Note: the PDK is modified. The flow below ran on IHP SG13G2 with a modified .lib file, in which the cells' delays, pin capacitances and power were randomly rescaled. The results are therefore not those of the original IHP SG13G2. The other PDK files (.lef, .gds, wire RC) are unchanged.

[config.mk]
export PLATFORM = ihp-sg13g2
export DESIGN_NAME = mmio_char_fifo
export DESIGN_NICKNAME = d
export VERILOG_FILES = /design/src/rtl/mmio_char_fifo.sv
export SDC_FILE = /design/constraint.sdc
export NUM_CORES = 1
export LEC_CHECK = 0
export ABC_CLOCK_PERIOD_IN_PS = 2060
export BUFFER_PORTS_ARGS = -buffer_cell sg13g2_buf_2
export CAP_MARGIN = 5
export CORE_MARGIN = 22
export CORE_UTILIZATION = 50
export DETAILED_ROUTE_END_ITERATION = 10
export LIB_FILES = /design/modified/sg13g2_stdcell_typ_1p20V_25C.lib
export PLACE_DENSITY = 0.72
export SYNTH_ARGS = -nofsm -noshare
export SYNTH_HDL_FRONTEND = slang
export SYNTH_SLANG_ARGS = --single-unit
[constraint.sdc]
create_clock -name clk -period 2.06 [get_ports clk]
set_clock_uncertainty 0.15 [all_clocks]
set_input_delay 0 -clock clk [delete_from_list [all_inputs] [get_ports clk]]
set_output_delay 0 -clock clk [all_outputs]
set_load 0.005 [all_outputs]
[src/rtl/mmio_char_fifo.sv]
// Memory-mapped character capture FIFO: CPU stores to a window of per-channel data registers
// are queued as (channel, byte) entries. Define MMIO_CHAR_FIFO_TIMESTAMP_EN to tag entries with a cycle stamp.
module mmio_char_fifo #(
  parameter int                ADDR_W    = 32,
  parameter int                DATA_W    = 32,
  parameter int                DEPTH     = 16,
  parameter int                NUM_CH    = 4,
  parameter logic [ADDR_W-1:0] BASE_ADDR = 32'hE000_0000,
  localparam int               CH_W      = (NUM_CH > 1) ? $clog2(NUM_CH) : 1,
  localparam int               CNT_W     = $clog2(DEPTH) + 1
) (
  input  logic              clk,
  input  logic              rst,
  input  logic              mem_we,
  input  logic [ADDR_W-1:0] mem_addr,
  input  logic [DATA_W-1:0] mem_wdata,
  output logic              out_valid,
  input  logic              out_ready,
  output logic [CH_W-1:0]   out_ch,
  output logic [7:0]        out_data,
  output logic [CNT_W-1:0]  count,
  output logic              overflow,
  output logic [15:0]       drop_cnt
`ifdef MMIO_CHAR_FIFO_TIMESTAMP_EN
  ,
  output logic [31:0]       out_ts
`endif
);

  localparam int                PTR_W     = $clog2(DEPTH);
  localparam logic [ADDR_W-1:0] WIN_BYTES = ADDR_W'(4 * NUM_CH);
  localparam logic [CNT_W-1:0]  FULL_CNT  = CNT_W'(DEPTH);

  logic [PTR_W-1:0]  wr_ptr_q, wr_ptr_d, rd_ptr_q, rd_ptr_d;
  logic [CNT_W-1:0]  count_q, count_d;
  logic              overflow_q, overflow_d;
  logic [15:0]       drop_cnt_q, drop_cnt_d;

  logic [7:0]        data_mem [DEPTH];
  logic [CH_W-1:0]   ch_mem   [DEPTH];

  logic [ADDR_W-1:0] offset;
  logic              capture, clr, pop, push, drop, full;
  logic [CH_W-1:0]   cap_ch;
  logic              unused_wdata;

  // Subtracting the base first lets one unsigned compare reject addresses both below and above the window.
  assign offset       = mem_addr - BASE_ADDR;
  assign capture      = mem_we && (mem_addr[1:0] == 2'b00) && (offset < WIN_BYTES);
  assign clr          = mem_we && (offset == WIN_BYTES);
  assign cap_ch       = offset[CH_W+1:2];
  assign unused_wdata = ^mem_wdata;

  assign full = (count_q == FULL_CNT);
  assign pop  = (count_q != '0) && out_ready;
  assign push = capture && (!full || pop);
  assign drop = capture && full && !pop;

  // NOTE: every signal assigned in always_comb gets a default first, so no path can infer a latch.
  always_comb begin
    wr_ptr_d   = wr_ptr_q;
    rd_ptr_d   = rd_ptr_q;
    count_d    = count_q;
    overflow_d = overflow_q;
    drop_cnt_d = drop_cnt_q;
    if (push) wr_ptr_d = wr_ptr_q + 1'b1;
    if (pop)  rd_ptr_d = rd_ptr_q + 1'b1;
    case ({push, pop})
      2'b10:   count_d = count_q + 1'b1;
      2'b01:   count_d = count_q - 1'b1;
      default: count_d = count_q;
    endcase
    if (clr) begin
      overflow_d = 1'b0;
      drop_cnt_d = '0;
    end else if (drop) begin
      overflow_d = 1'b1;
      if (drop_cnt_q != 16'hFFFF) drop_cnt_d = drop_cnt_q + 1'b1;
    end
  end

  // NOTE: state registers use non-blocking assignments so every flop samples pre-edge values.
  always_ff @(posedge clk or negedge rst) begin
    if (!rst) begin
      wr_ptr_q   <= '0;
      rd_ptr_q   <= '0;
      count_q    <= '0;
      overflow_q <= 1'b0;
      drop_cnt_q <= '0;
    end else begin
      wr_ptr_q   <= wr_ptr_d;
      rd_ptr_q   <= rd_ptr_d;
      count_q    <= count_d;
      overflow_q <= overflow_d;
      drop_cnt_q <= drop_cnt_d;
    end
  end

  // NOTE: storage is deliberately not reset; the pointers and count decide which entries are live.
  always_ff @(posedge clk) begin
    if (push) begin
      data_mem[wr_ptr_q] <= mem_wdata[7:0];
      ch_mem[wr_ptr_q]   <= cap_ch;
    end
  end

  // Head fields are forced to zero when empty so reset presents clean outputs.
  assign out_valid = (count_q != '0);
  assign out_data  = out_valid ? data_mem[rd_ptr_q] : 8'h00;
  assign out_ch    = out_valid ? ch_mem[rd_ptr_q] : '0;
  assign count     = count_q;
  assign overflow  = overflow_q;
  assign drop_cnt  = drop_cnt_q;

`ifdef MMIO_CHAR_FIFO_TIMESTAMP_EN
  logic [31:0] ts_q;
  logic [31:0] ts_mem [DEPTH];

  always_ff @(posedge clk or negedge rst) begin
    if (!rst) ts_q <= '0;
    else      ts_q <= ts_q + 1'b1;
  end

  always_ff @(posedge clk) begin
    if (push) ts_mem[wr_ptr_q] <= ts_q;
  end

  assign out_ts = out_valid ? ts_mem[rd_ptr_q] : 32'h0;
`else
  // Without timestamps each entry carries only channel and byte.
`endif

endmodule

[ihp-sg13g2_excerpts/config.mk]
# Excerpt of ihp-sg13g2/config.mk
# The design's config.mk overrides what is set with ?=.
export DONT_USE_CELLS += \
sg13g2_lgcp_1 \
sg13g2_sighold \
sg13g2_slgcp_1 \
sg13g2_dfrbp_2
export IO_PLACER_V ?= Metal2
export IO_PLACER_H ?= Metal3
export CORE_MARGIN ?= 17.5
export PLACE_DENSITY ?= 0.65
export MIN_ROUTING_LAYER    ?= Metal2
export MAX_ROUTING_LAYER    ?= Metal5
[ihp-sg13g2_excerpts/tech.lef]
# Excerpt of ihp-sg13g2/lef/sg13g2_tech.lef
LAYER Metal2
  TYPE ROUTING ;
  DIRECTION VERTICAL ;
  PITCH 0.48 ;
  WIDTH 0.20 ;
END Metal2
LAYER Metal3
  TYPE ROUTING ;
  DIRECTION HORIZONTAL ;
  PITCH 0.42 ;
  WIDTH 0.20 ;
END Metal3
LAYER Metal4
  TYPE ROUTING ;
  DIRECTION VERTICAL ;
  PITCH 0.48 ;
  WIDTH 0.20 ;
END Metal4
LAYER Metal5
  TYPE ROUTING ;
  DIRECTION HORIZONTAL ;
  PITCH 0.42 ;
  WIDTH 0.20 ;
END Metal5
# Excerpt of ihp-sg13g2/lef/sg13g2_stdcell.lef
SITE CoreSite
  CLASS CORE ;
  SIZE 0.48 BY 3.78 ;
END CoreSite
[ihp-sg13g2_excerpts/setRC.tcl]
# Excerpt of ihp-sg13g2/setRC.tcl
# Resistance in kohm and capacitance in pF, per um of wire. Final timing uses extracted values instead.
set_layer_rc -layer Metal2 -resistance 2.53519E-03 -capacitance 1.69121E-04
set_layer_rc -layer Metal3 -resistance 1.54329E-03 -capacitance 1.82832E-04
set_layer_rc -layer Metal4 -resistance 6.31424E-04 -capacitance 1.66454E-04
set_layer_rc -layer Metal5 -resistance 6.84051E-04 -capacitance 8.57431E-05
set_wire_rc -signal -resistance 2.07259E-03 -capacitance 1.73072E-04
set_wire_rc -clock -resistance 2.48603E-03 -capacitance 1.44812E-04
[ihp-sg13g2_excerpts/modified/cells.lib]
/* modified .lib: these are not the original PDK's values */
/* Excerpt of the modified library that the flow read. Cells: for some kinds of gate, the type with
   the most instances after synthesis of the first run. Some cells of the worst setup path after
   layout of the first run are included. Delay tables are given for some arcs of that path, cut to
   the rows and columns near its slews and loads. Of an arc's conditions, only those that set its
   delay on the path are kept. The other tables are samples, cut to their first index points. Other
   cells, attributes and tables are omitted. */
/* /design/modified/sg13g2_stdcell_typ_1p20V_25C.lib (modified) */
library (sg13g2_stdcell_typ_1p20V_25C) {
  delay_model : table_lookup;
  capacitive_load_unit (1,pf);
  leakage_power_unit : "1pW";
  time_unit : "1ns";
  voltage_unit : "1V";
  nom_voltage : 1.2;
  power_lut_template (POWER_7x7ds1) {
    variable_1 : input_transition_time;
    variable_2 : total_output_net_capacitance;
  }
  lu_table_template (TIMING_DELAY_7x7ds1) {
    variable_1 : input_net_transition;
    variable_2 : total_output_net_capacitance;
  }
  power_lut_template (passive_POWER_7x1ds1) {
    variable_1 : input_transition_time;
  }
  cell (sg13g2_a21oi_1) {
    area : 9.072;
    cell_leakage_power : 87.0025;
    pin (Y) {
      direction : "output";
      function : "!((A1*A2)+B1)";
    }
    pin (A1) {
      direction : "input";
      capacitance : 0.00313448;
    }
    pin (A2) {
      direction : "input";
      capacitance : 0.00317147;
    }
    pin (B1) {
      direction : "input";
      capacitance : 0.00299342;
    }
  }
  cell (sg13g2_a22oi_1) {
    area : 10.8486;
    pin (Y) {
      direction : "output";
      function : "!((A1*A2)+(B1*B2))";
      timing () {
        related_pin : "B2";
        timing_sense : negative_unate;
        timing_type : combinational;
        when : "(A1 * !A2)";
        cell_rise (TIMING_DELAY_7x7ds1) {
          index_1 ("0.0186, 0.0966");
          index_2 ("0.001, 0.0234");
          values ( \
            "0.0493656, 0.183105", \
            "0.0774855, 0.21882" \
          );
        }
      }
    }
    pin (A1) {
      direction : "input";
      capacitance : 0.00322775;
    }
    pin (A2) {
      direction : "input";
      capacitance : 0.00321952;
    }
    pin (B1) {
      direction : "input";
      capacitance : 0.00315938;
    }
    pin (B2) {
      direction : "input";
      capacitance : 0.00313601;
    }
  }
  cell (sg13g2_and2_1) {
    area : 9.072;
    cell_leakage_power : 183.021;
    pin (X) {
      direction : "output";
      function : "(A*B)";
    }
    pin (A) {
      direction : "input";
      capacitance : 0.00264426;
    }
    pin (B) {
      direction : "input";
      capacitance : 0.00263756;
    }
  }
  cell (sg13g2_and4_2) {
    area : 16.3296;
    pin (X) {
      direction : "output";
      function : "(A*B*C*D)";
      timing () {
        related_pin : "A";
        timing_sense : positive_unate;
        timing_type : combinational;
        cell_rise (TIMING_DELAY_7x7ds1) {
          index_1 ("0.174, 0.3294");
          index_2 ("0.001, 0.0468");
          values ( \
            "0.208595, 0.312099", \
            "0.254355, 0.360805" \
          );
        }
      }
    }
    pin (A) {
      direction : "input";
      capacitance : 0.00246862;
    }
    pin (B) {
      direction : "input";
      capacitance : 0.00259228;
    }
    pin (C) {
      direction : "input";
      capacitance : 0.00259001;
    }
    pin (D) {
      direction : "input";
      capacitance : 0.00259698;
    }
  }
  cell (sg13g2_buf_1) {
    area : 7.2576;
    cell_leakage_power : 120.246;
    pin (X) {
      direction : "output";
      function : "A";
      internal_power () {
        related_pin : "A";
        rise_power (POWER_7x7ds1) {
          index_1 ("0.0186, 0.0966");
          index_2 ("0.001, 0.0234, 0.039");
          values ( \
            "0.00405724, 0.00434834, 0.00434086", \
            "0.00386457, 0.00410317, 0.0041577" \
          );
        }
      }
    }
    pin (A) {
      direction : "input";
      capacitance : 0.00176544;
    }
  }
  cell (sg13g2_buf_2) {
    area : 9.072;
    pin (X) {
      direction : "output";
      function : "A";
      timing () {
        related_pin : "A";
        timing_sense : positive_unate;
        timing_type : combinational;
        cell_fall (TIMING_DELAY_7x7ds1) {
          index_1 ("0.0186, 0.0966, 0.174");
          index_2 ("0.001, 0.0468");
          values ( \
            "0.0781411, 0.156887", \
            "0.124581, 0.204991", \
            "0.155113, 0.237961" \
          );
        }
      }
    }
    pin (A) {
      direction : "input";
      capacitance : 0.00204302;
    }
  }
  cell (sg13g2_dfrbpq_1) {
    area : 48.9888;
    cell_leakage_power : 633.04;
    pin (Q) {
      direction : "output";
      function : "IQ";
      timing () {
        related_pin : "CLK";
        timing_sense : non_unate;
        timing_type : rising_edge;
        cell_rise (TIMING_DELAY_7x7ds1) {
          index_1 ("0.0186, 0.0966, 0.174");
          index_2 ("0.001, 0.0234, 0.039");
          values ( \
            "0.203206, 0.288023, 0.344334", \
            "0.252048, 0.337613, 0.394074", \
            "0.285418, 0.370825, 0.427272" \
          );
        }
      }
    }
    pin (CLK) {
      direction : "input";
      capacitance : 0.00254811;
      internal_power () {
        rise_power (passive_POWER_7x1ds1) {
          index_1 ("0.0186, 0.0966, 0.174");
          values ( \
            "0.00950025, 0.00916803, 0.00919073" \
          );
        }
      }
    }
    pin (D) {
      direction : "input";
      capacitance : 0.00130605;
    }
    pin (RESET_B) {
      direction : "input";
      capacitance : 0.00467973;
    }
    ff (IQ,IQN) {
      clear : "RESET_B'";
      clocked_on : "CLK";
      next_state : "D";
    }
  }
  cell (sg13g2_dlygate4sd3_1) {
    area : 16.3296;
    pin (X) {
      direction : "output";
      function : "A";
      timing () {
        related_pin : "A";
        timing_sense : positive_unate;
        timing_type : combinational;
        cell_fall (TIMING_DELAY_7x7ds1) {
          index_1 ("0.0186, 0.0966, 0.174");
          index_2 ("0.001, 0.0234");
          values ( \
            "0.45943, 0.559427", \
            "0.514656, 0.614621", \
            "0.560919, 0.660965" \
          );
        }
      }
    }
    pin (A) {
      direction : "input";
      capacitance : 0.00117137;
    }
  }
  cell (sg13g2_inv_1) {
    area : 5.4432;
    cell_leakage_power : 41.5821;
    pin (Y) {
      direction : "output";
      function : "!(A)";
      timing () {
        related_pin : "A";
        timing_sense : negative_unate;
        timing_type : combinational;
        cell_rise (TIMING_DELAY_7x7ds1) {
          index_1 ("0.0186, 0.0966");
          index_2 ("0.001, 0.0234");
          values ( \
            "0.0162461, 0.0670686", \
            "0.0314684, 0.100629" \
          );
        }
      }
    }
    pin (A) {
      direction : "input";
      capacitance : 0.0029248;
    }
  }
  cell (sg13g2_mux2_1) {
    area : 18.144;
    cell_leakage_power : 238.949;
    pin (X) {
      direction : "output";
      function : "(!S*A0)+(S*A1)";
      timing () {
        related_pin : "A0";
        timing_sense : positive_unate;
        timing_type : combinational;
        cell_rise (TIMING_DELAY_7x7ds1) {
          index_1 ("0.0186, 0.0966, 0.174");
          index_2 ("0.001, 0.0234, 0.039");
          values ( \
            "0.0583219, 0.110455, 0.143224", \
            "0.0845385, 0.136917, 0.169757", \
            "0.102379, 0.155416, 0.188362" \
          );
        }
      }
      internal_power () {
        related_pin : "S";
        rise_power (POWER_7x7ds1) {
          index_1 ("0.0186, 0.0966");
          index_2 ("0.001, 0.0234");
          values ( \
            "0.0084414, 0.00879535", \
            "0.00835645, 0.00869246" \
          );
        }
      }
    }
    pin (A0) {
      direction : "input";
      capacitance : 0.00214102;
    }
    pin (A1) {
      direction : "input";
      capacitance : 0.00222115;
    }
    pin (S) {
      direction : "input";
      capacitance : 0.00388874;
    }
  }
  cell (sg13g2_nand3_1) {
    area : 9.072;
    cell_leakage_power : 68.876;
    pin (Y) {
      direction : "output";
      function : "!(A*B*C)";
    }
    pin (A) {
      direction : "input";
      capacitance : 0.00302376;
    }
    pin (B) {
      direction : "input";
      capacitance : 0.00315996;
    }
    pin (C) {
      direction : "input";
      capacitance : 0.00312813;
    }
  }
  cell (sg13g2_nand3b_1) {
    area : 12.7008;
    pin (Y) {
      direction : "output";
      function : "!(!A_N*B*C)";
      timing () {
        related_pin : "B";
        timing_sense : negative_unate;
        timing_type : combinational;
        cell_fall (TIMING_DELAY_7x7ds1) {
          index_1 ("0.0966, 0.174");
          index_2 ("0.001, 0.0234, 0.039");
          values ( \
            "0.0777868, 0.216901, 0.306938", \
            "0.0940953, 0.246758, 0.338455" \
          );
        }
      }
    }
    pin (A_N) {
      direction : "input";
      capacitance : 0.00233369;
    }
    pin (B) {
      direction : "input";
      capacitance : 0.00312174;
    }
    pin (C) {
      direction : "input";
      capacitance : 0.00313933;
    }
  }
  cell (sg13g2_nor2_1) {
    area : 7.2576;
    cell_leakage_power : 69.6557;
    pin (Y) {
      direction : "output";
      function : "!(A+B)";
    }
    pin (A) {
      direction : "input";
      capacitance : 0.00261498;
    }
    pin (B) {
      direction : "input";
      capacitance : 0.00251039;
    }
  }
  cell (sg13g2_nor4_1) {
    area : 10.8864;
    pin (Y) {
      direction : "output";
      function : "!(A+B+C+D)";
      timing () {
        related_pin : "D";
        timing_sense : negative_unate;
        timing_type : combinational;
        cell_rise (TIMING_DELAY_7x7ds1) {
          index_1 ("0.0186, 0.0966");
          index_2 ("0.001, 0.0234");
          values ( \
            "0.0990825, 0.473551", \
            "0.133079, 0.508962" \
          );
        }
      }
    }
    pin (A) {
      direction : "input";
      capacitance : 0.0025686;
    }
    pin (B) {
      direction : "input";
      capacitance : 0.00258258;
    }
    pin (C) {
      direction : "input";
      capacitance : 0.0025562;
    }
    pin (D) {
      direction : "input";
      capacitance : 0.00243603;
    }
  }
  cell (sg13g2_o21ai_1) {
    area : 9.072;
    cell_leakage_power : 170.964;
    pin (Y) {
      direction : "output";
      function : "!((A1+A2)*B1)";
      timing () {
        related_pin : "A1";
        timing_sense : negative_unate;
        timing_type : combinational;
        cell_rise (TIMING_DELAY_7x7ds1) {
          index_1 ("0.0186, 0.0966, 0.174");
          index_2 ("0.001, 0.0234");
          values ( \
            "0.0554784, 0.18561", \
            "0.0791391, 0.212507", \
            "0.0945237, 0.235525" \
          );
        }
      }
    }
    pin (A1) {
      direction : "input";
      capacitance : 0.00323669;
    }
    pin (A2) {
      direction : "input";
      capacitance : 0.00320698;
    }
    pin (B1) {
      direction : "input";
      capacitance : 0.00308124;
    }
  }
  cell (sg13g2_or2_1) {
    area : 9.072;
    cell_leakage_power : 125.236;
    pin (X) {
      direction : "output";
      function : "(A+B)";
      timing () {
        related_pin : "B";
        timing_sense : positive_unate;
        timing_type : combinational;
        cell_fall (TIMING_DELAY_7x7ds1) {
          index_1 ("0.0186, 0.0966");
          index_2 ("0.001, 0.0234, 0.039");
          values ( \
            "0.084296, 0.147779, 0.182918", \
            "0.115617, 0.179949, 0.215406" \
          );
        }
      }
    }
    pin (A) {
      direction : "input";
      capacitance : 0.00264156;
    }
    pin (B) {
      direction : "input";
      capacitance : 0.00245792;
    }
  }
  cell (sg13g2_tiehi) {
    area : 7.2576;
    cell_leakage_power : 51.0982;
    pin (L_HI) {
      direction : "output";
      function : "1";
    }
  }
  cell (sg13g2_xnor2_1) {
    area : 14.5152;
    cell_leakage_power : 278.517;
    pin (Y) {
      direction : "output";
      function : "!(A^B)";
      timing () {
        related_pin : "A";
        timing_sense : non_unate;
        timing_type : combinational;
        cell_rise (TIMING_DELAY_7x7ds1) {
          index_1 ("0.0186, 0.0966, 0.174");
          index_2 ("0.001, 0.0234, 0.039");
          values ( \
            "0.0489565, 0.167773, 0.248712", \
            "0.073744, 0.196725, 0.277991", \
            "0.0891425, 0.22173, 0.303699" \
          );
        }
      }
    }
    pin (A) {
      direction : "input";
      capacitance : 0.00432878;
    }
    pin (B) {
      direction : "input";
      capacitance : 0.003918;
    }
  }
}
The following results are with the modified .lib, not the original.
# == Word level (Yosys, flattened, before mapping) ==
# Memory sizes are Yosys's and may differ from the RTL's.
# Cells that the tools add are included.
# totals
ff_bits,30
ram_bits,160
inputBits,68
output_inout_bits,33
word_cells,45
memories,2
# classes
addsub,6
order_cmp,1
n_eq_ne,5
mux,10
n_reduce_logical,16
# mem_list
name,words,word_bits,read_ports,rd_clocked_by_memory_dff,wr,line,text
data_mem,16,8,1,0,1,39,logic [7:0] data_mem [DEPTH];
ch_mem,16,2,1,0,1,40,logic [CH_W-1:0] ch_mem [DEPTH];
# op_table
operator,n
16-bit 2-to-1 mux,3
"32-bit by 5-bit == test with 1-bit output, second input constant",1
"32-bit by 5-bit < comparator with 1-bit output, second input constant",1
"32-bit subtractor, second input constant",1
"16-bit by 1-bit adder with 16-bit output, second input constant",1
"16-bit != test, second input constant",1
5-bit case mux with 2 select lines,1
"4-bit by 1-bit adder with 4-bit output, second input constant",2
8-bit 2-to-1 mux,1
1-bit logical AND,7
2-bit nonzero test,3
"5-bit by 1-bit adder with 5-bit output, second input constant",1
"5-bit == test, second input constant",1
5-bit nonzero test,1
"5-bit by 1-bit subtractor with 5-bit output, second input constant",1
1-bit 2-to-1 mux,4
"2-bit by 1-bit == test with 1-bit output, second input constant",1
"2-bit == test, second input constant",1
1-bit zero test,2
2-bit zero test,1
2-bit 2-to-1 mux,1
2-bit AND reduction,1
1-bit logical OR,1

# == Longest topological paths before layout ==
# Gate-level depths: netlist of the first run.
# logic_depth
ltp_word,7
depth_mapped,9

# == Least setup slack after synthesis of the first run ==
# No wires, ideal clock.
# synth_timing
path_kind,flip-flop to flip-flop
startpoint,"reg count_q[0], in the netlist count[0]"
endpoint,mem ch_mem[2][0] in the netlist's numbering
arrival_ns,1.428
required_time_ns,1.755
path_slack_ns,0.327
path_stages_with_launch,10
synth_period_minus_slack_ns,1.733
path_cell_list,dfrbpq_1 -> buf_4 -> or3_1 -> buf_4 -> nor4_2 -> nor2_2 -> buf_8 -> nand3_1 -> buf_8 -> mux2_1
# synth_via
elab_chain_len,6
word_cells_on_any_way,8
classes_between,eq/ne: 1; mux: 2; reduce/logical: 5
# synth_rtl
item,line,text
"start, declared",35,"logic [CNT_W-1:0] count_q, count_d;"
"start signal, assigned",93,count_q <= count_d;
5-bit == test / 5-bit nonzero test (equally long branches),"54, 55",
1-bit zero test / 1-bit logical AND (equally long branches),"56, 55",
1-bit logical OR (*),56,assign push = capture && (!full || pop);
1-bit logical AND (*),56,
1-bit 2-to-1 mux (*),101,if (push) begin
1-bit 2-to-1 mux (not written as such) (*),103,ch_mem[wr_ptr_q] <= cap_ch;
"end, declared",40,
# Every way passes the cells marked *; elsewhere a longest branch is shown, timed or not.

# == Worst setup path in the final report of the first run ==
# layout_timing
startpoint,in mem_addr[23]
endpoint,"reg count_q[1], in the netlist count[1]"
# layout_via
elab_chain_len,6
word_cells_on_any_way,8
classes_between,add/sub: 1; order compare: 1; eq/ne: 2; mux: 1; reduce/logical: 3
# layout_rtl
item,line,text
"start, declared",15,"input logic [ADDR_W-1:0] mem_addr,"
32-bit subtractor (*),48,assign offset = mem_addr - BASE_ADDR;
32-bit by 5-bit < comparator with 1-bit output (*),49,assign capture = mem_we && (mem_addr[1:0] == 2'b00) && (offset < WIN_BYTES);
1-bit logical AND (*),49,
1-bit logical AND (*),56,
2-bit by 1-bit == test with 1-bit output / 2-bit == test (equally long branches),68,"case ({push, pop})"
5-bit case mux with 2 select lines / 2-bit nonzero test (equally long branches),--,
# Marks and branches as above.
# A chain may end at the register's enable or synchronous reset.

# == Cells and area after synthesis of the first run, for the excerpt's cell types ==
# synth_cell_usage
cell_type,n,area_um2
dfrbpq_1,190,9307.9
mux2_1,161,2921.2
buf_1,45,326.6
nand3_1,19,172.4
nor2_1,19,137.9
buf_2,13,117.9
xnor2_1,9,130.6
inv_1,9,49.0
a21oi_1,8,72.6
nor4_1,7,76.2
and2_1,7,63.5
o21ai_1,6,54.4
or2_1,4,36.3
nand3b_1,1,12.7
a22oi_1,1,10.8
tiehi,1,7.3
other types (19),157,3226.0
all cells,657,16723.3

# == Cell delays on the worst setup path of the routed design of the first run ==
# With extracted wires. A load is pins plus wire; the timer also models wire resistance, so a delay can differ from the table's value at that load.
# layout_launch
path_kind,input port to flip-flop
input_arrival_ns,0.0000
# layout_arcs
cell_type,pins,edges,input_wire_delay_ns,in_slew_ns,load_cap_pF,cell_delay_ns
dlygate4sd3_1,A to X,fall to fall,0.0001,0.0002,0.0067,0.4720
buf_2,A to X,fall to fall,0.0001,0.0603,0.0039,0.1080
or2_1,B to X,fall to fall,0.0000,0.0271,0.0088,0.1097
dlygate4sd3_1,A to X,fall to fall,0.0001,0.0424,0.0074,0.5047
nor4_1,D to Y,fall to rise,0.0001,0.0627,0.0042,0.1722
and4_2,A to X,rise to rise,0.0000,0.1900,0.0296,0.2778
buf_2,A to X,rise to rise,0.0008,0.0987,0.0329,0.1837
nand3b_1,B to Y,rise to fall,0.0004,0.0990,0.0076,0.1196
nor2b_1,B_N to Y,fall to fall,0.0001,0.0915,0.0044,0.1369
a22oi_1,B2 to Y,fall to rise,0.0000,0.0568,0.0030,0.0757
# layout_capture
arrival_ns,2.1621
required_time_ns,2.1962
path_slack_ns,0.0342

The following results are with the modified .lib, not the original.
==> results.toml, run 1 <==
[setup_path]
cp_data_required_time_ns = 2.20
critical_path.max_fanout = 8
rr_endpoint = "data_mem[1][2]"
cp-start-kind = "input pin"
cp.arrival_ns = 2.16
reg2regPathDepth = 7
cp-end-kind = "register"
path_class = "in -> reg"
reg2reg_from = "count[1]"
reg2reg_slack_ns = 0.19

[synth]
avgSynthCellArea_um2 = 25.45
synth-seq-cells = 190
yosys.area.top_type_share_pct = 55.66
syn_area_um2 = 16720
synth_top_area_cell = "dfrbpq_1"
ys.flop_type = "dfrbpq_1"
ys_seq_area_share_pct = 55.66
synth_warnings = 1
synth_area_leaders = "dfrbpq_1 56%, mux2_1 17%, mux4_1 11%"
synthCells = 657
synth_cell_types = 35

[floorplanning]
rows = 48
die_area_um2 = 51480
fp.dieW_um = 226.9
ios = 101
die_h_um = 226.9
start_util_pct = 50.53
n_tap_cell = 0
coreArea_um2 = 33090

[sta]
setup_slack_ns = 0.03418
drv_slew = 0
post-route-period-util_pct = 98.34
setup_violations = 0
finalHoldViolCount = 0
hold_ws_ns = 0.06238
max_freq_mhz = 493.6
slew_headroom_pct = 82.16
tightest_slew_ns = 0.4473
drv_fanout = 1
min_period_ns = 2.026

[cells_and_area]
layout.nets = 1064
design_area_um2 = 20650
area_growth_pct = 23.46
diodes = 0
fillers = 1514
layout_common_cells = "188 x dfrbpq_1, 161 x mux2_1, 160 x tiehi, 99 x buf_2, 64 x buf_1"
layout-drive-gt1-share_pct = 17.37
final_common_cell = "dfrbpq_1"
instances_no_fill = 996

[min_path]
whs_endpoint = "wr_ptr_q[2]"
hold_path_class = "in -> reg"
min_from = "mem_addr[11]"
min_path_cells = 7

[pwr]
leakagePower_nw = 878.4
pwr-share-seq_pct = 51.3
intPower_mw = 7.124
comb_power_share_pct = 18.5
pwr-share-clk_pct = 30.3
powerDensity_nw_per_um2 = 423.3
ir_worst_vdd_mv = 5.221
total_power_mw = 8.739
p_sw_share_pct = 18.47
switchingPower_mw = 1.614

[run]
max-cap-violations = 0

[detailed_routing]
vias = 6050
wl_um = 30640
route.metal4.wl_um = 859
drc = 0
drtIter0Drc = 316
drt_first_pass_iters = 4
viasPerCell = 6.074
wl_metal3_um = 13200
wl_metal2_um = 16580
wire_per_inst_um = 30.76
final_antenna_net_count = 0

[placed_design]
placedCellCount = 909
portBuffers = 76
post-place-ws_ns = -0.08623
place_area_um2 = 18490
routabilityCongestion = 0.5881
dp_hpwl_um = 23120

[grt]
track_usage_pct = 7.981
gr-total-overflow = 0
grt_max_degree = 17
first_global_vias = 6466
antenna_found_initial = 0
grt_pass1_wl_um = 46830

[clock_network]
clock_path_buffers = 3
clkSinkCount = 190
cts-root-buf = "buf_8"
clk_latency_ns = 0.45
path_clk_slew_ns = 0.04
htreeDepth = 5
cts_tree = "built"
cts_made_buffers = 49

[outcome]
violations = "max-fanout violations"
status = "finished, violations left"
## worst max-delay path: stages
cell and delay, ns:
dlygate4sd3_1 0.47, buf_2 0.11, or2_1 0.11, dlygate4sd3_1 0.50, nor4_1 0.17, and4_2 0.28
buf_2 0.18, nand3b_1 0.12, nor2b_1 0.14, a22oi_1 0.08
## area by class of cell
class	instances	area (um2)	area share, %
multi-input cells	384	6601	31.97
inverters	9	48.99	0.2373
repair buffers	202	2009	9.728
clock buffers	49	1504	7.285
clock inverters	2	10.89	0.05273
tie cells	160	1161	5.624
flip-flops and latches	190	9312	45.10
## power by group through the flow
stage / clock network [mW] / logic [mW] / registers (mW)
finish: 2.65 / 1.61 / 4.48
global route: 2.82 / 1.70 / 4.49
CTS: 2.66 / 1.56 / 4.48
detailed placement: 0 / 1.53 / 4.53
global placement: 0 / 1.51 / 4.53
floorplan: 0 / 1.34 / 4.45
## how the worst max path moves through the flow
stage / start / to / slack [ns]
detailed placement: mem_addr[7] / data_mem[0][4] / -0.09
finish: mem_addr[23] / count[1] / 0.03
floorplan: count[0] / ch_mem[2][0] / 0.33
global route: count[1] / data_mem[3][7] / -0.003
global placement: mem_addr[7] / data_mem[0][0] / -0.04
CTS: rd_ptr_q[0] / out_data[6] / 0.005
## sequential cells by signal, indices dropped and copies added (netlist names)
signal and flops:
rd_ptr_q 4, overflow 1, data_mem 128, count 5
ch_mem 32, drop_cnt 16, wr_ptr_q 4
## synthesized netlist by cell type, types with 3 or more instances
| cell type | instances |
|---|---|
| a21oi_1 | 8 |
| and2_1 | 7 |
| and4_1 | 5 |
| buf_1 | 45 |
| buf_2 | 13 |
| buf_4 | 4 |
| buf_8 | 11 |
| dfrbpq_1 | 190 |
| inv_1 | 9 |
| mux2_1 | 161 |
| mux4_1 | 50 |
| nand2_1 | 15 |
| nand2b_1 | 8 |
| nand3_1 | 19 |
| nand4_1 | 16 |
| nor2_1 | 19 |
| nor2b_1 | 14 |
| nor3_1 | 10 |
| nor4_1 | 7 |
| nor4_2 | 3 |
| o21ai_1 | 6 |
| or2_1 | 4 |
| or3_1 | 3 |
| or4_1 | 3 |
| xnor2_1 | 9 |
| xor2_1 | 9 |
## cells by family (layout without fill, tap and decap cells)
kind of cell / after synthesis / count (layout) / share of synthesized area, %
other: 1 / 160 / 0.04340
flip-flops: 190 / 190 / 55.66
AO/OA/AOI/OAI: 17 / 17 / 0.9871
XOR/XNOR: 18 / 18 / 1.562
multiplexers: 211 / 211 / 28.86
buffers and inverters: 82 / 262 / 4.850
AND/OR/NAND/NOR: 138 / 138 / 8.040
## metrics by stage
step                       TNS [ns]  util, %
after floorplan                   0        -
after global placement      -0.4213    55.86
after detailed placement     -1.750    55.86
after CTS                         0    61.69
after global routing      -0.003243    62.38
final                             0    62.38
## routing by layer
metal	up-vias	share of wire (%)	track usage [%]
Metal1	3109	-	-
Metal2	2807	54	20.16
Metal3	134	43	12.54
Metal4	0	2.8	0.07723
Metal5	-	0	0
## repair_timing
item	4_1_cts	5_1_grt
resized for setup	7	38
pin swaps	0	4
setup buffers	0	12
endpoints found under the setup margin	10	123
hold endpoints to repair	168	0
hold buffers	24	0
Note: power is estimated with default switching activity, not from simulation.
==> inputs of run 2 (changes only) <==
--- a/config.mk
+++ b/config.mk
@@ -9,10 +9,11 @@
 export BUFFER_PORTS_ARGS = -buffer_cell sg13g2_buf_2
 export CAP_MARGIN = 5
 export CORE_MARGIN = 22
-export CORE_UTILIZATION = 50
+export CORE_UTILIZATION = 30
 export DETAILED_ROUTE_END_ITERATION = 10
 export LIB_FILES = /design/modified/sg13g2_stdcell_typ_1p20V_25C.lib
-export PLACE_DENSITY = 0.72
+export PLACE_DENSITY = 0.48
+export RECOVER_POWER = 50
 export SYNTH_ARGS = -nofsm -noshare
 export SYNTH_HDL_FRONTEND = slang
 export SYNTH_SLANG_ARGS = --single-unit
The following results are with the modified .lib, not the original.
==> results.toml, run 2 (synthesized netlist as in run 1, its figures left out) <==
[pwr]
pwr-share-seq_pct = 51.4
switchingPower_mw = 1.654
leakagePower_nw = 2077
powerDensity_nw_per_um2 = 429.0
p_sw_share_pct = 18.87
intPower_mw = 7.109
comb_power_share_pct = 18.2
pwr-share-clk_pct = 30.5
ir_worst_vdd_mv = 4.459

[detailed_routing]
drc = 0
wl_metal2_um = 16380
vias = 5720
wl_um = 31910
viasPerCell = 5.778
final_antenna_net_count = 0
wl_metal3_um = 15290
drt_first_pass_iters = 4
route.metal4.wl_um = 245
wire_per_inst_um = 32.23
drtIter0Drc = 148

[setup_path]
cp_data_required_time_ns = 1.91
cp-start-kind = "register"
rr_endpoint = "drop_cnt[14]"
crit_family = "buffers and inverters"
crit_slowest_cell = "dfrbpq_2"
cp_cell_sequence = "buf_2, buf_4, mux4_1, mux4_1, nor2b_1, buf_2"
reg2regPathDepth = 6
path_class = "reg -> out"
slowest_delay_ns = 0.34
cp-end-kind = "primary output"
critical_path.max_fanout = 7
cp.depth = 6
reg2reg_slack_ns = 0.21
cp.buffers_inverters = 3
reg2reg_from = "drop_cnt[0]"
cp.arrival_ns = 1.76

[sta]
setup_violations = 0
drv_slew = 0
rsz0062_at_grt = "no"
slew_headroom_pct = 82.50
max_freq_mhz = 524.3
drv_fanout = 1
post-route-period-util_pct = 92.59
tightest_slew_ns = 0.4387
fin_tns_setup_ns = 0
min_period_ns = 1.907
finalHoldViolCount = 0

[min_path]
min_from = "mem_addr[31]"
hold_path_class = "in -> reg"
whs_endpoint = "wr_ptr_q[2]"
min_path_cells = 7

[placed_design]
placedCellCount = 918
portBuffers = 76
routabilityCongestion = 0.5368
dp_hpwl_um = 23520

[run]
max-cap-violations = 0

[cells_and_area]
instances_no_fill = 990
area.sequential_um2 = 9313
final_core_util_pct = 36.99
diodes = 0
final_common_cell = "dfrbpq_1"
layout-drive-gt1-share_pct = 13.64
area_growth_pct = 22.19
largest_register_ffs = 128
layout.nets = 1058
largest-register = "data_mem"
fillers = 3396
layout_common_cells = "187 x dfrbpq_1, 161 x mux2_1, 160 x tiehi, 101 x buf_1, 71 x buf_2"
multiInputGateArea_um2 = 6601

[clock_network]
clock_path_buffers = 3
cts_made_buffers = 49
clk_latency_ns = 0.45
htreeDepth = 5
clkSinkCount = 190
path_clk_slew_ns = 0.04
cts_tree = "built"
cts-root-buf = "buf_8"

[grt]
gr-total-overflow = 0
grt_pass1_wl_um = 48110
first_global_vias = 6497
track_usage_pct = 5.542
antenna_found_initial = 0
grt_max_degree = 17

[floorplanning]
coreArea_um2 = 55230
die_area_um2 = 78460
fp.dieW_um = 280.1
rows = 62
n_tap_cell = 0
die_h_um = 280.1
ios = 101
start_util_pct = 30.28

[outcome]
violations = "max-fanout violations"
status = "finished, violations left"
run 2: cell count changes in the layout (fill, tap and decap cells not counted), sizes merged:
| cell | previous run | this run |
|---|---|---|
| dlygate4sd3 | 24 | 18 |
| dlygate4sd2 | 0 | 1 |
| buf | 227 | 226 |
run 2: final cells by class:
class,instances,area share [%]
tie,160,5.683
inverter,9,0.2397
timing repair buffer,196,8.782
clock buffer,49,7.361
clock inverter,2,0.05328
multi-input combinational,384,32.30
sequential,190,45.58
run 2: layer usage:
layer,vias to the layer above,share of wire (%),global-route usage (%)
Metal5,-,0,0
Metal3,44,48,9.655
Metal1,3106,-,-
Metal2,2570,51,12.81
Metal4,0,0.77,0
run 2: power by group through the flow:
| stage | clock network (mW) | logic (mW) | registers [mW] |
|---|---|---|---|
| final | 2.67 | 1.59 | 4.50 |
| after global routing | 2.89 | 1.71 | 4.51 |
| after CTS | 2.74 | 1.62 | 4.50 |
| after detailed placement | 0 | 1.58 | 4.54 |
| after global placement | 0 | 1.58 | 4.54 |
| after floorplan | 0 | 1.34 | 4.45 |
run 2: how the worst max path moves through the flow:
stage	end	from	slack [ns]
after global placement	drop_cnt[10]	count[4]	0.15
after CTS	out_data[6]	rd_ptr_q[0]	0.03
final	out_ch[1]	rd_ptr_q[1]	0.15
after global routing	out_data[5]	count[2]	0.01
after floorplan	ch_mem[2][0]	count[0]	0.33
after detailed placement	drop_cnt[10]	count[4]	0.14
run 2: worst min-delay path, cell delays in order:
cell	delay [ns]
buf_2	0.07
nand2b_1	0.04
nor4_2	0.06
nand4_1	0.07
buf_1	0.15
nor4_1	0.13
xor2_1	0.06
run 2: repair_timing:
action | 4_1_cts | 5_1_grt
hold buffers | 20 | 0
endpoints found under the hold margin | 165 | 0
gates resized for setup | 12 | 9
pin swaps | 1 | 2
setup buffers | 1 | 1
setup endpoints to repair | 10 | 16
run 2: per-stage QoR:
| stage | instance area (um2) | hold slack (ns) | setup slack [ns] | total power [mW] |
|---|---|---|---|---|
| detailed placement | 18560 | 0.07169 | 0.1434 | 6.122 |
| global placement | 18560 | 0.06680 | 0.1481 | 6.120 |
| global route | 20430 | 0.05177 | 0.01313 | 9.106 |
| CTS | 20460 | 0.03366 | 0.03167 | 8.858 |
| floorplan | 17880 | -0.02389 | 0.3270 | 5.786 |
| finish | 20430 | 0.01507 | 0.1527 | 8.766 |
==> inputs of run 3 (changes only) <==
--- a/config.mk
+++ b/config.mk
@@ -11,6 +11,7 @@
 export CORE_MARGIN = 22
 export CORE_UTILIZATION = 30
 export DETAILED_ROUTE_END_ITERATION = 10
+export HOLD_SLACK_MARGIN = 0.08
 export LIB_FILES = /design/modified/sg13g2_stdcell_typ_1p20V_25C.lib
 export PLACE_DENSITY = 0.48
 export RECOVER_POWER = 50
The following results are with the modified .lib, not the original.
==> results.toml, run 3 (synthesized netlist as in run 1, its figures left out) <==
[sta]
slew_headroom_pct = 81.69
drv_slew = 0
setup_slack_ns = 0.1361
setup_violations = 0
finalHoldViolCount = 1
min_period_ns = 1.924
tightest_slew_ns = 0.4591
fin_tns_setup_ns = 0
drv_fanout = 1
hold_ws_ns = -0.001855
max_freq_mhz = 519.8
post-route-period-util_pct = 93.39

[pwr]
intPower_mw = 7.121
p_sw_share_pct = 18.95
leakagePower_nw = 2068
total_power_mw = 8.788
comb_power_share_pct = 18.4
pwr-share-clk_pct = 30.4
powerDensity_nw_per_um2 = 424.0
ir_worst_vdd_mv = 4.438
pwr-share-seq_pct = 51.2
switchingPower_mw = 1.665

[detailed_routing]
vias = 5789
final_antenna_net_count = 0
wl_um = 32340
viasPerCell = 5.749
drtIter0Drc = 184
drt_first_pass_iters = 4
drc = 0
wire_per_inst_um = 32.12

[setup_path]
path_class = "in -> reg"
cp-end-kind = "register"
reg2reg_slack_ns = 0.18
cp_data_required_time_ns = 2.21
critical_path.max_fanout = 8
cp.arrival_ns = 2.07
cp-start-kind = "input pin"

[placed_design]
portBuffers = 76
place_area_um2 = 18560
routabilityCongestion = 0.5368
post-place-ws_ns = 0.1434
dp_hpwl_um = 23520

[cells_and_area]
largest-register = "data_mem"
diodes = 0
layout-drive-gt1-share_pct = 13.80
final_common_cell = "dfrbpq_1"
design_area_um2 = 20730
area_growth_pct = 23.94
layout_common_cells = "187 x dfrbpq_1, 161 x mux2_1, 160 x tiehi, 101 x buf_1, 72 x buf_2"
largest_register_ffs = 128
layout.nets = 1075

[clock_network]
cts_tree = "built"
clock_path_buffers = 3
clkSinkCount = 190
cts_made_buffers = 49
cts-root-buf = "buf_8"
htreeDepth = 5
clk_latency_ns = 0.45
path_clk_slew_ns = 0.04

[grt]
grt_max_degree = 17
grt_pass1_wl_um = 48450
gr-total-overflow = 0
track_usage_pct = 5.567
antenna_found_initial = 0
first_global_vias = 6531

[outcome]
status = "finished, violations left"
violations = "negative hold slack, max-fanout violations"

[run]
max-cap-violations = 0

[floorplanning]
coreArea_um2 = 55230
ios = 101
start_util_pct = 30.28
die_area_um2 = 78460
fp.dieW_um = 280.1
rows = 62
die_h_um = 280.1
n_tap_cell = 0

[min_path]
hold_path_class = "in -> reg"
==> run 3: repair_timing <==
action                     4_1_cts  5_1_grt
hold buffers                    26       11
setup buffers                    1        2
setup endpoints to repair       10       21
pin swaps                        1        4
gates resized for setup         12       12
hold endpoints to repair       206        6
==> run 3: through the flow <==
stage,utilization [%],instances
final,37.53,1007
after global routing,37.53,1007
after CTS,37.23,996
after detailed placement,33.60,918
after global placement,33.60,918
after floorplan,-,816
==> run 3: worst max-delay path: stages <==
cell           delay [ns]
dlygate4sd3_1        0.47
buf_2                0.17
nor4_1               0.27
and4_2               0.27
buf_1                0.15
dlygate4sd3_1        0.54
nand3_1              0.10
xnor2_1              0.09
==> run 3: per-layer routing <==
layer	part of all wire [%]	wire length [um]	vias up	track usage, %
Metal4	0.82	265	0	0
Metal2	52	16680	2613	12.88
Metal3	48	15390	35	9.690
Metal5	0	0	-	0
Metal1	-	-	3141	-
==> run 3: final timing paths <==
check	start	end	depth (start not counted)
worst max-delay path	mem_addr[4]	wr_ptr_q[1]	8
worst min-delay path	mem_addr[6]	count[0]	7
worst max register to register	drop_cnt[0]	drop_cnt[14]	6
worst min register to register	data_mem[7][1]	data_mem[7][1]	1
max in group asynchronous	rst	drop_cnt[5]	4
min in group asynchronous	rst	count[3]	2
==> run 3: power groups by stage <==
| stage | Clock, mW | Sequential [mW] | Combinational, mW |
|---|---|---|---|
| after floorplan | 0 | 4.45 | 1.34 |
| after global placement | 0 | 4.54 | 1.58 |
| after detailed placement | 0 | 4.54 | 1.58 |
| after CTS | 2.74 | 4.50 | 1.63 |
| after global routing | 2.89 | 4.51 | 1.72 |
| final | 2.67 | 4.50 | 1.61 |
==> run 3: layout make-up <==
| cell class | instances | area, um2 |
|---|---|---|
| clock buffers | 49 | 1504 |
| clock inverters | 2 | 10.89 |
| fillers | 3375 | 34510 |
| inverters | 9 | 48.99 |
| multi-input cells | 384 | 6624 |
| flip-flops and latches | 190 | 9313 |
| tie cells | 160 | 1161 |
| repair buffers | 213 | 2065 |
